File: config.mk
export PLATFORM = asap7
export DESIGN_NAME = mem_arbiter
export DESIGN_NICKNAME = d
export VERILOG_FILES = /design/src/rtl/mem_arb_pkg.sv /design/src/rtl/mem_arb_rr_arb2.sv /design/src/rtl/mem_arbiter.sv
export SDC_FILE = /design/constraint.sdc
export NUM_CORES = 1
export LEC_CHECK = 0
export BUFFER_PORTS_ARGS = -buffer_cell BUFx4_ASAP7_75t_R
export CAP_MARGIN = 20
export CORE_ASPECT_RATIO = 1.2
export CORE_UTILIZATION = 32
export CORNER = TC
export DETAILED_ROUTE_END_ITERATION = 8
export PLACE_DENSITY = 0.88
export SETUP_SLACK_MARGIN = 15.0
export SKIP_CTS_REPAIR_TIMING = 1
export SYNTH_ARGS = -nofsm -noshare
export SYNTH_HDL_FRONTEND = slang
export SYNTH_SLANG_ARGS = --single-unit
export TNS_END_PERCENT = 10
File: constraint.sdc
# times in ps, capacitances in fF
create_clock -name CLK -period 330 [get_ports CLK]
set_input_delay 0 -clock CLK [delete_from_list [all_inputs] [get_ports CLK]]
set_output_delay 0 -clock CLK [all_outputs]
set_load 10 [all_outputs]
File: src/rtl/mem_arb_pkg.sv
// Shared constants and helpers for the instruction/data memory arbiter.
package mem_arb_pkg;

   localparam int   MEM_AW = 10;
   localparam int   MEM_DW = 32;
   localparam logic OWN_I  = 1'b0;
   localparam logic OWN_D  = 1'b1;

   // Each byte enable covers eight bit write enables of the memory macro.
   function automatic logic [MEM_DW-1:0] be2bwen(input logic [MEM_DW/8-1:0] be);
      logic [MEM_DW-1:0] bw;
      bw = '0;
      for (int k = 0; k < MEM_DW/8; k++) begin
         bw[8*k +: 8] = {8{be[k]}};
      end
      return bw;
   endfunction

endpackage

File: src/rtl/mem_arb_rr_arb2.sv
// Two-way arbiter: round-robin or fixed D priority when both requesters collide.
module rr_arb2
   import mem_arb_pkg::*;
(
   input  logic clk,
   input  logic rst,
   input  logic rr_en,
   input  logic req_i,
   input  logic req_d,
   output logic gnt_i,
   output logic gnt_d
);

   logic last_q, last_d;
   logic contended;

   assign contended = req_i & req_d;

   always_comb begin
      gnt_i  = 1'b0;
      gnt_d  = 1'b0;
      last_d = last_q;
      if (contended) begin
         // Round-robin hands the slot to whoever lost the previous collision.
         if (!rr_en || last_q == OWN_I) begin
            gnt_d = 1'b1;
         end else begin
            gnt_i = 1'b1;
         end
         last_d = gnt_d ? OWN_D : OWN_I;
      end else begin
         gnt_i = req_i;
         gnt_d = req_d;
      end
   end

   always_ff @(posedge clk) begin
      if (rst) begin
         last_q <= OWN_I;
      end else begin
         last_q <= last_d;
      end
   end

endmodule

File: src/rtl/mem_arbiter.sv
// Shares one single-port 1024x32 memory between instruction fetch and load/store,
// one access per cycle with the response returned on the following cycle.
module mem_arbiter
   import mem_arb_pkg::*;
#(
   parameter logic [31:0] BASE_ADDR = 32'h0000_0000,
   parameter int          RR_EN     = 1
) (
   input  logic              CLK,
   input  logic              RST,
   input  logic              I_REQ,
   input  logic [31:0]       I_ADDR,
   output logic              I_GNT,
   output logic              I_RVALID,
   output logic [31:0]       I_RDATA,
   output logic              I_ERR,
   input  logic              D_REQ,
   input  logic              D_WE,
   input  logic [3:0]        D_BE,
   input  logic [31:0]       D_ADDR,
   input  logic [31:0]       D_WDATA,
   output logic              D_GNT,
   output logic              D_RVALID,
   output logic [31:0]       D_RDATA,
   output logic              D_ERR,
   output logic              MEM_CEN,
   output logic              MEM_WEN,
   output logic [MEM_DW-1:0] MEM_BWEN,
   output logic [MEM_AW-1:0] MEM_A,
   output logic [MEM_DW-1:0] MEM_D,
   input  logic [MEM_DW-1:0] MEM_Q
);

   localparam logic RR_EN_B = (RR_EN != 0);

   logic        gnt_i, gnt_d, any_gnt;
   logic [31:0] addr;
   logic        addr_err, is_store;
   logic        rsp_valid_q, rsp_valid_d;
   logic        rsp_owner_q, rsp_owner_d;
   logic        rsp_err_q, rsp_err_d;
   logic        rsp_is_load_q, rsp_is_load_d;

   rr_arb2 u_arb (
      .clk   (CLK),
      .rst   (RST),
      .rr_en (RR_EN_B),
      .req_i (I_REQ & ~RST),
      .req_d (D_REQ & ~RST),
      .gnt_i (gnt_i),
      .gnt_d (gnt_d)
   );

   assign I_GNT    = gnt_i;
   assign D_GNT    = gnt_d;
   assign any_gnt  = gnt_i | gnt_d;
   assign addr     = gnt_d ? D_ADDR : I_ADDR;
   assign is_store = gnt_d & D_WE;
   assign addr_err = (addr[1:0] != 2'b00) || (addr[31:12] != BASE_ADDR[31:12]);

   always_comb begin
      MEM_CEN  = 1'b0;
      MEM_WEN  = 1'b1;
      MEM_BWEN = '0;
      MEM_A    = '0;
      MEM_D    = '0;
      // Faulting requests are still granted but never reach the memory.
      if (any_gnt && !addr_err) begin
         MEM_CEN  = 1'b1;
         MEM_WEN  = ~is_store;
         MEM_BWEN = is_store ? be2bwen(D_BE) : '0;
         MEM_A    = addr[11:2];
         MEM_D    = D_WDATA;
      end
   end

   assign rsp_valid_d   = any_gnt;
   assign rsp_owner_d   = gnt_d ? OWN_D : OWN_I;
   assign rsp_err_d     = addr_err;
   assign rsp_is_load_d = ~is_store;

   always_ff @(posedge CLK) begin
      if (RST) begin
         rsp_valid_q <= 1'b0;
      end else begin
         rsp_valid_q <= rsp_valid_d;
      end
      rsp_owner_q   <= rsp_owner_d;
      rsp_err_q     <= rsp_err_d;
      rsp_is_load_q <= rsp_is_load_d;
   end

   // Response stage: MEM_Q is only meaningful to the owner of a good read.
   assign I_RVALID = rsp_valid_q & ~RST & (rsp_owner_q == OWN_I);
   assign D_RVALID = rsp_valid_q & ~RST & (rsp_owner_q == OWN_D);
   assign I_ERR    = I_RVALID & rsp_err_q;
   assign D_ERR    = D_RVALID & rsp_err_q;
   assign I_RDATA  = (I_RVALID && !rsp_err_q && rsp_is_load_q) ? MEM_Q : '0;
   assign D_RDATA  = (D_RVALID && !rsp_err_q && rsp_is_load_q) ? MEM_Q : '0;

endmodule

Word level (Yosys, flattened, before mapping)

Index checks and enable logic that the tools add are counted.

Word-level logic and storage cells: 44
Output and inout bits: 146
Register bits after elaboration: 5
Input bits: 137

Bitwise gates (word level): 13
Mux-type cells: 16
Reduce and logical (&&, ||, !) cells: 10

Operators with widths:

| cell                | count |
|---|---|
| 2-to-1 mux 32 bit   | 6 |
| nonzero test 20 bit | 1 |
| 2-to-1 mux 10 bit   | 1 |
| AND 1 bit           | 9 |
| 2-to-1 mux 1 bit    | 9 |
| logical AND 1 bit   | 5 |
| NOT 1 bit           | 3 |
| logical NOT 1 bit   | 2 |
| nonzero test 2 bit  | 1 |
| logical OR 1 bit    | 1 |
| bitwise OR 1 bit    | 1 |

Depth between registers and ports, before layout

Gate-level depths: netlist of the first run.

Word-level depth: 11
Gate-level depth with buffers: 7

Modules after synthesis

A second synthesis of the first run with hierarchy kept.

Cell total of the unflattened synthesis: 238
Area, all modules: 22.103 um2

By module, submodules not included:

| module      | cells an instance | times used | sequential area each (um2) | area an instance (um2) |
|---|---|---|---|---|
| mem_arbiter | 227               | 1          | 1.166                      | 20.879 |
| rr_arb2     | 11                | 1          | 0.292                      | 1.225 |

Least setup slack after synthesis of the first run

OpenSTA, ideal clock, no wires.

Kind: register to output
From: reg u_arb.last_q
To: out MEM_BWEN[10]
Path slack: -9.0 ps
Path buffers: 2
Arrival time: 339.0 ps
Stages on the path, launching flop included: 8
Path through: DFFHQNx1 -> INVx2 -> AO211x2 -> INVx5 -> AND4x2 -> BUFx4f -> AND4x1 -> BUFx2

Longest elaborated chain between the ends: 9

RTL lines:

| what                                                      | line                  | text |
|---|---|---|
| start, declared                                           | mem_arb_rr_arb2.sv:14 | `logic last_q, last_d;` |
| start signal, assigned                                    | mem_arb_rr_arb2.sv:41 | `last_q <= last_d;` |
| 2-to-1 mux 1 bit (*)                                      | mem_arb_rr_arb2.sv:25 | `if (!rr_en \|\| last_q == OWN_I) begin` |
| 2-to-1 mux 1 bit (*) (2 in a row)                         | mem_arb_rr_arb2.sv:23 | `if (contended) begin` |
| named net D_GNT                                           | mem_arbiter.sv:22     | `output logic D_GNT,` |
| 2-to-1 mux 32 bit                                         | mem_arbiter.sv:57     | `assign addr = gnt_d ? D_ADDR : I_ADDR;` |
| nonzero test 20 bit or nonzero test 2 bit (tied branches) | mem_arbiter.sv:59     | `assign addr_err = (addr[1:0] != 2'b00) \|\| (addr[31:12] != BASE_ADDR[31:12]);` |
| logical OR 1 bit                                          | mem_arbiter.sv:59     |  |
| logical NOT 1 bit                                         | mem_arbiter.sv:68     | `if (any_gnt && !addr_err) begin` |
| logical AND 1 bit                                         | mem_arbiter.sv:68     |  |
| 2-to-1 mux 32 bit (*)                                     | mem_arbiter.sv:68     |  |
| end, declared                                             | mem_arbiter.sv:28     | `output logic [MEM_DW-1:0] MEM_BWEN,` |

The timed path passes the listed nets; every way through them passes the cells marked *. The select of a mux whose other input is x is not followed.

Worst setup path in the final report of the first run

From: reg u_arb.last_q
To: out MEM_BWEN[10]

Longest elaborated chain between the ends: 9

RTL lines:

| what                                                      | line |
|---|---|
| 2-to-1 mux 1 bit                                          | mem_arb_rr_arb2.sv:25 |
| 2-to-1 mux 1 bit (2 in a row)                             | mem_arb_rr_arb2.sv:23 |
| 2-to-1 mux 32 bit                                         | mem_arbiter.sv:57 |
| nonzero test 20 bit or nonzero test 2 bit (tied branches) | mem_arbiter.sv:59 |
| logical OR 1 bit                                          | mem_arbiter.sv:59 |
| logical NOT 1 bit                                         | mem_arbiter.sv:68 |
| logical AND 1 bit                                         | mem_arbiter.sv:68 |
| 2-to-1 mux 32 bit (*)                                     | mem_arbiter.sv:68 |

Mark *: on every way between the ends. The rest lies on a longest branch, timed or not. The select of a mux whose other input is x is not followed.

==> results of run 1 <==
==> worst max-delay path, cell delays in order (launching register included) <==
cell      delay, ps
DFFHQNx1         61
INVx2            13
AO211x2          31
INVx5             9
AND4x2           45
BUFx3            24
AND4x2           57
BUFx6f           33
==> final timing paths <==
kind,slack [ps],cells after the start,end,from
worst min register to register,90,2,u_arb.last_q,u_arb.last_q
worst min-delay path,12,3,u_arb.last_q,D_REQ
worst max-delay path,16,7,MEM_BWEN[10],u_arb.last_q
worst max register to register,102,7,rsp_err_q,u_arb.last_q
==> layout make-up <==
| type | instances | area share, % |
|---|---|---|
| Clock buffer | 4 | 0.554 |
| Inverter | 12 | 1.16 |
| Multi-Input combinational cell | 165 | 31.5 |
| Sequential cell | 5 | 2.77 |
| Tap cell | 68 | 3.77 |
| Timing Repair Buffer | 307 | 60.2 |
==> registers in the layout, summed over array words and instances, names as in the netlist <==
signal / flops
rsp_valid_q: 1
u_arb.last_q: 1
rsp_is_load_q: 1
rsp_err_q: 1
rsp_owner_q: 1
==> cells in the mapped netlist <==
cell,count,area (um2)
AO211x2,1,0.233
AND2x2,64,5.60
BUFx6f,1,0.146
BUFx12f,1,0.262
BUFx3,9,0.787
OR3x1,1,0.0875
AO21x1,11,0.962
DFFHQNx1,5,1.46
INVx5,1,0.102
INVx1,9,0.394
AND4x1,14,1.43
AND4x2,2,0.233
BUFx2,41,2.99
OA211x2,42,4.90
NOR2x1,5,0.437
OA21x2,2,0.204
BUFx4f,1,0.117
AND3x1,5,0.437
NAND3x1,2,0.321
OR4x1,10,1.02
NOR3x1,2,0.321
INVx2,2,0.117
NAND2x1,4,0.350
==> power groups by stage <==
stage,logic (mW),clock network [mW],registers (mW)
floorplan,0.0180,0,0.0197
global placement,0.0648,0,0.0198
detailed placement,0.0654,0,0.0198
CTS,0.0654,0.0199,0.0193
global route,0.0701,0.0211,0.0193
finish,0.0680,0.0197,0.0193
==> kinds of logic (layout without fill, tap and decap cells) <==
logic type,Yosys count,in the layout,share of synthesized area (%)
flops,5,5,6.37
compound gates,56,56,27.5
buf+inv,65,323,21.5
simple gates,109,109,44.7
==> layer usage <==
layer | routed length, um | GRT usage [%]
M7 | 0 | 0
M6 | 0 | 0
M5 | 109 | 5.45
M4 | 178 | 8.34
M3 | 489 | 21.1
M2 | 392 | 23.3
==> flow_metrics.tcl, run 1 <==
set metrics [dict create \
    max_freq_mhz 3190 \
    yosysSeqAreaShare_pct 6.37 \
    place_area_um2 50.2 \
    worst_slack_ps 16.4 \
    synth_nets 372 \
    power-per-cell-area_mw_per_mm2 2030 \
    core-area_um2 70.4 \
    final_util_pct 74.8 \
    grt_pass1_vias 3130 \
    crit_path_max_fanout 8 \
    drv_slew 0 \
    placed_cells 539 \
    rsz0062_at_grt "yes" \
    start_util_pct 32.5 \
    place_ws_ps 50.1 \
    drtPass1Iterations 3 \
    finalSetupViolations 0 \
    grt_max_degree 45 \
    hold_ws_ps 12.2 \
    drc 0 \
    cts_buffers 3 \
    relSlewSlack_pct 63.6 \
    p_sw_mw 0.0299 \
    maxCapViolations 0 \
    min_period_ps 314 \
    worstMarginPinSlew_ps 116 \
    cts_buffer_depth 2 \
    dieArea_um2 110 \
    dp_hpwl_um 1000 \
    ys_seq_elements 5 \
    cts_max_level 1 \
    syn-mean-instance-area_um2 0.0975 \
    drt-initial-drc-count 94 \
    clock_latency_ps 36 \
    cts-root-buf "BUFx2" \
    drive_gt1_share_pct 87.0 \
    gp_congestion 0.588 \
    critPathKind "flop to output pin" \
    cts.sinks 5 \
    layout_commonest_cell "BUFx4" \
    grt_use_total_pct 11.8 \
    peakVddDrop_v 0.00102 \
    fin_tns_setup_ps 0 \
    final_area_um2 52.7 \
    vias 3362 \
    arrival_ps 314 \
    cp-end-kind "output pin" \
    drt-total-wl_um 1170 \
    multi_input_area_um2 16.6 \
    final_cell_mix "274 x BUFx4, 64 x AND2x2, 42 x OA211x2" \
    cts_tree "done" \
    hold_path_class "input pin to flop" \
    switching_share_pct 28.0 \
    start_kind "flop" \
    power.total_mw 0.107 \
    overflow 0 \
    ios 283 \
    die_width_um 9.72 \
    vias_per_cell 5.99 \
    period_share_pct 95.0 \
    antenna_left 0 \
    fin_cells 561 \
    share_comb_of_total_power_pct 63.6 \
    yosys_warnings 1 \
    wl_per_cell_um 2.09 \
    syn_to_final_growth_pct 130 \
    port_buffers 282 \
    dieHeight_um 11.3 \
    fill_cells 392 \
    synth_cell_types 23 \
    seqPwrFrac_pct 18.0 \
    grt_pass1_wl_um 1650 \
    clkTransAtPathRegs_ps 13 \
    finClkSkew_ps 1.74 \
    synth_cells 235 \
    cp.required_ps 330 \
    regArea_um2 1.46 \
    leakage_nw 78.6 \
    clkPwrFrac_pct 18.4 \
    rows 34 \
    nNetsFinal 631 \
    outcome "finished clean" \
    finalHoldViolations 0 \
    synth.cell_area_um2 22.9 \
    n_antenna_cell 0 \
    p_int_mw 0.0770 \
]
Power figures use the tool's default switching activity.
==> run 2: changes to the inputs <==
--- a/config.mk
+++ b/config.mk
@@ -8,13 +8,15 @@
 export BUFFER_PORTS_ARGS = -buffer_cell BUFx4_ASAP7_75t_R
 export CAP_MARGIN = 20
 export CORE_ASPECT_RATIO = 1.2
-export CORE_UTILIZATION = 32
+export CORE_UTILIZATION = 31
 export CORNER = TC
 export DETAILED_ROUTE_END_ITERATION = 8
-export PLACE_DENSITY = 0.88
+export PLACE_DENSITY = 0.87
 export SETUP_SLACK_MARGIN = 15.0
 export SKIP_CTS_REPAIR_TIMING = 1
 export SYNTH_ARGS = -nofsm -noshare
 export SYNTH_HDL_FRONTEND = slang
+export SYNTH_HIERARCHICAL = 1
+export SYNTH_MINIMUM_KEEP_SIZE = 0
 export SYNTH_SLANG_ARGS = --single-unit
 export TNS_END_PERCENT = 10
==> run 2 against run 1 <==
Effect of this change: the flow now finishes with violations (negative setup slack); clock power fell by 3%; setup slack worse by 33 ps; total power down 0.11%; sequential power about the same; combinational power grew 0.7%; global-route usage is 0.56 points higher; first-iteration DRC count shrank 51%; cell area is 2.4% higher; die area is 0.31% lower; synthesized area shrank 3.5%; critical endpoint is now MEM_BWEN[3]; largest power group unchanged.
==> flow_metrics.tcl, run 2 <==
set metrics [dict create \
    synth.cell_area_um2 22.1 \
    clkTransAtPathRegs_ps 12 \
    drv_slew 0 \
    power.total_mw 0.107 \
    syn_to_final_growth_pct 144 \
    reg2reg_depth 8 \
    rr_startpoint "u_arb/last_q" \
    ys_async_sr_fraction_pct 0 \
    place_ws_ps 0.691 \
    finalHoldViolations 0 \
    dieArea_um2 109 \
    wl_per_cell_um 2.17 \
    multi_input_area_um2 16.3 \
    dp_hpwl_um 1050 \
    die_width_um 9.71 \
    layout_commonest_cell "BUFx4" \
    yosysMostFrequentCell "AND2x2" \
    critPathKind "flop to output pin" \
    cts_max_level 1 \
    n_antenna_cell 0 \
    period_share_pct 105 \
    antenna_left 0 \
    vias_per_cell 5.87 \
    crit_path_max_fanout 9 \
    power-per-cell-area_mw_per_mm2 1980 \
    regToRegSetupSlack_ps 59 \
    ys_seq_elements 5 \
    worst_slack_ps -16.8 \
    crit_path_end "MEM_BWEN[3]" \
    synth_cells 238 \
    clock_latency_ps 35 \
    core-area_um2 68.3 \
    min_period_ps 347 \
    outcome "finished, violations left" \
    regArea_um2 1.46 \
    synth_cell_types 24 \
    worstMarginPinSlew_ps 82.8 \
    gp_congestion 0.603 \
    final_cell_mix "238 x BUFx4, 77 x AND2x2, 51 x BUFx6f" \
    cp.required_ps 330 \
    peakVddDrop_v 0.00102 \
    leakage_nw 83.1 \
    fill_cells 376 \
    ios 283 \
    drive_gt1_share_pct 81.5 \
    cts_buffers 3 \
    cts_tree "done" \
    grt_max_degree 44 \
    maxCapViolations 0 \
    max_freq_mhz 2880 \
    cp-end-kind "output pin" \
    yosys_warnings 33 \
    grt_pass1_vias 3284 \
    hold_ws_ps 8.59 \
    drt-total-wl_um 1220 \
    violations "negative setup slack" \
    drt-initial-drc-count 46 \
    port_buffers 282 \
    start_util_pct 32.4 \
    dieHeight_um 11.3 \
    rows 33 \
    drtPass1Iterations 4 \
    synth_top_area_share_pct 30.5 \
    nNetsFinal 636 \
    synthTopCellsByArea "AND2x2 30%, AND4x1 17%, BUFx2 16%" \
    synthFlopType "DFFHQNx1" \
    critPathLaunch "u_arb/last_q" \
    grt_use_total_pct 12.4 \
    start_kind "flop" \
    relSlewSlack_pct 74.1 \
    finalSetupViolations 75 \
    cts-root-buf "BUFx2" \
    syn-mean-instance-area_um2 0.0929 \
    hold_path_class "input pin to flop" \
    r2r_end "rsp_err_q" \
    overflow 0 \
    grt_pass1_wl_um 1700 \
    yosysSeqAreaShare_pct 6.60 \
    fin_tns_setup_ps -950 \
    synth.top_cells.by_count "77 x AND2x2, 48 x BUFx2, 36 x AND4x1" \
    synth_top_cell_by_area "AND2x2" \
    vias 3313 \
    drc 0 \
    cts_buffer_depth 2 \
    finClkSkew_ps 1.64 \
    cts.sinks 5 \
    arrival_ps 347 \
    rsz0062_at_grt "yes" \
]
run 2: logic make-up (layout without fill, tap and decap cells):
kind of cell	count (synthesis)	after routing	synth area share [%]
AND/OR/NAND/NOR	154	154	66.2
AO/OA/AOI/OAI	14	15	6.40
flip-flops	5	5	6.60
other	1	2	0.198
buffers and inverters	64	322	20.6
run 2: worst max-delay path, cell delays in order, from the launching register on:
cell and delay [ps]:
DFFHQNx1 54, OR3x1 34, AND2x6 25, OR3x1 26, OR4x1 36, AOI22x1 18, BUFx6f 24, AND4x2 47
BUFx4 43
run 2: metal layers:
metal	wire (um)	global-route usage [%]
M7	0	0
M2	378	21.4
M3	530	23.0
M4	229	11.5
M6	0	0
M5	83	5.05
run 2: worst min path at each step:
stage                     from             to  slack, ps  cells after the start
after floorplan            RST   u_arb/last_q         -4                      1
after global routing      D_WE  rsp_is_load_q          8                      3
final                     D_WE  rsp_is_load_q          9                      3
after CTS                  RST   u_arb/last_q         -5                      3
after detailed placement   RST   u_arb/last_q         34                      3
after global placement     RST   u_arb/last_q         34                      3
run 2: where the power goes:
group / internal, mW / leakage (nW) / total, mW / switching (mW)
Combinational: 0.0469 / 81.8 / 0.0685 / 0.0215
Clock: 0.0121 / 0.273 / 0.0192 / 0.00714
Sequential: 0.0188 / 1.11 / 0.0191 / 0.000274
run 2: final cells by class:
class / count / area share, %
multi-input combinational: 169 / 30.2
sequential: 5 / 2.70
tap: 66 / 3.57
clock buffer: 4 / 0.541
tie: 2 / 0.162
inverter: 12 / 1.00
timing repair buffer: 306 / 61.9
run 2: through the flow:
stage | area (um2) | utilization, % | cells
final | 53.9 | 79.0 | 564
after global routing | 53.9 | 79.0 | 564
after global placement | 50.5 | 73.9 | 551
after detailed placement | 50.5 | 73.9 | 551
after floorplan | 23.1 | - | 239
after CTS | 50.8 | 74.3 | 555
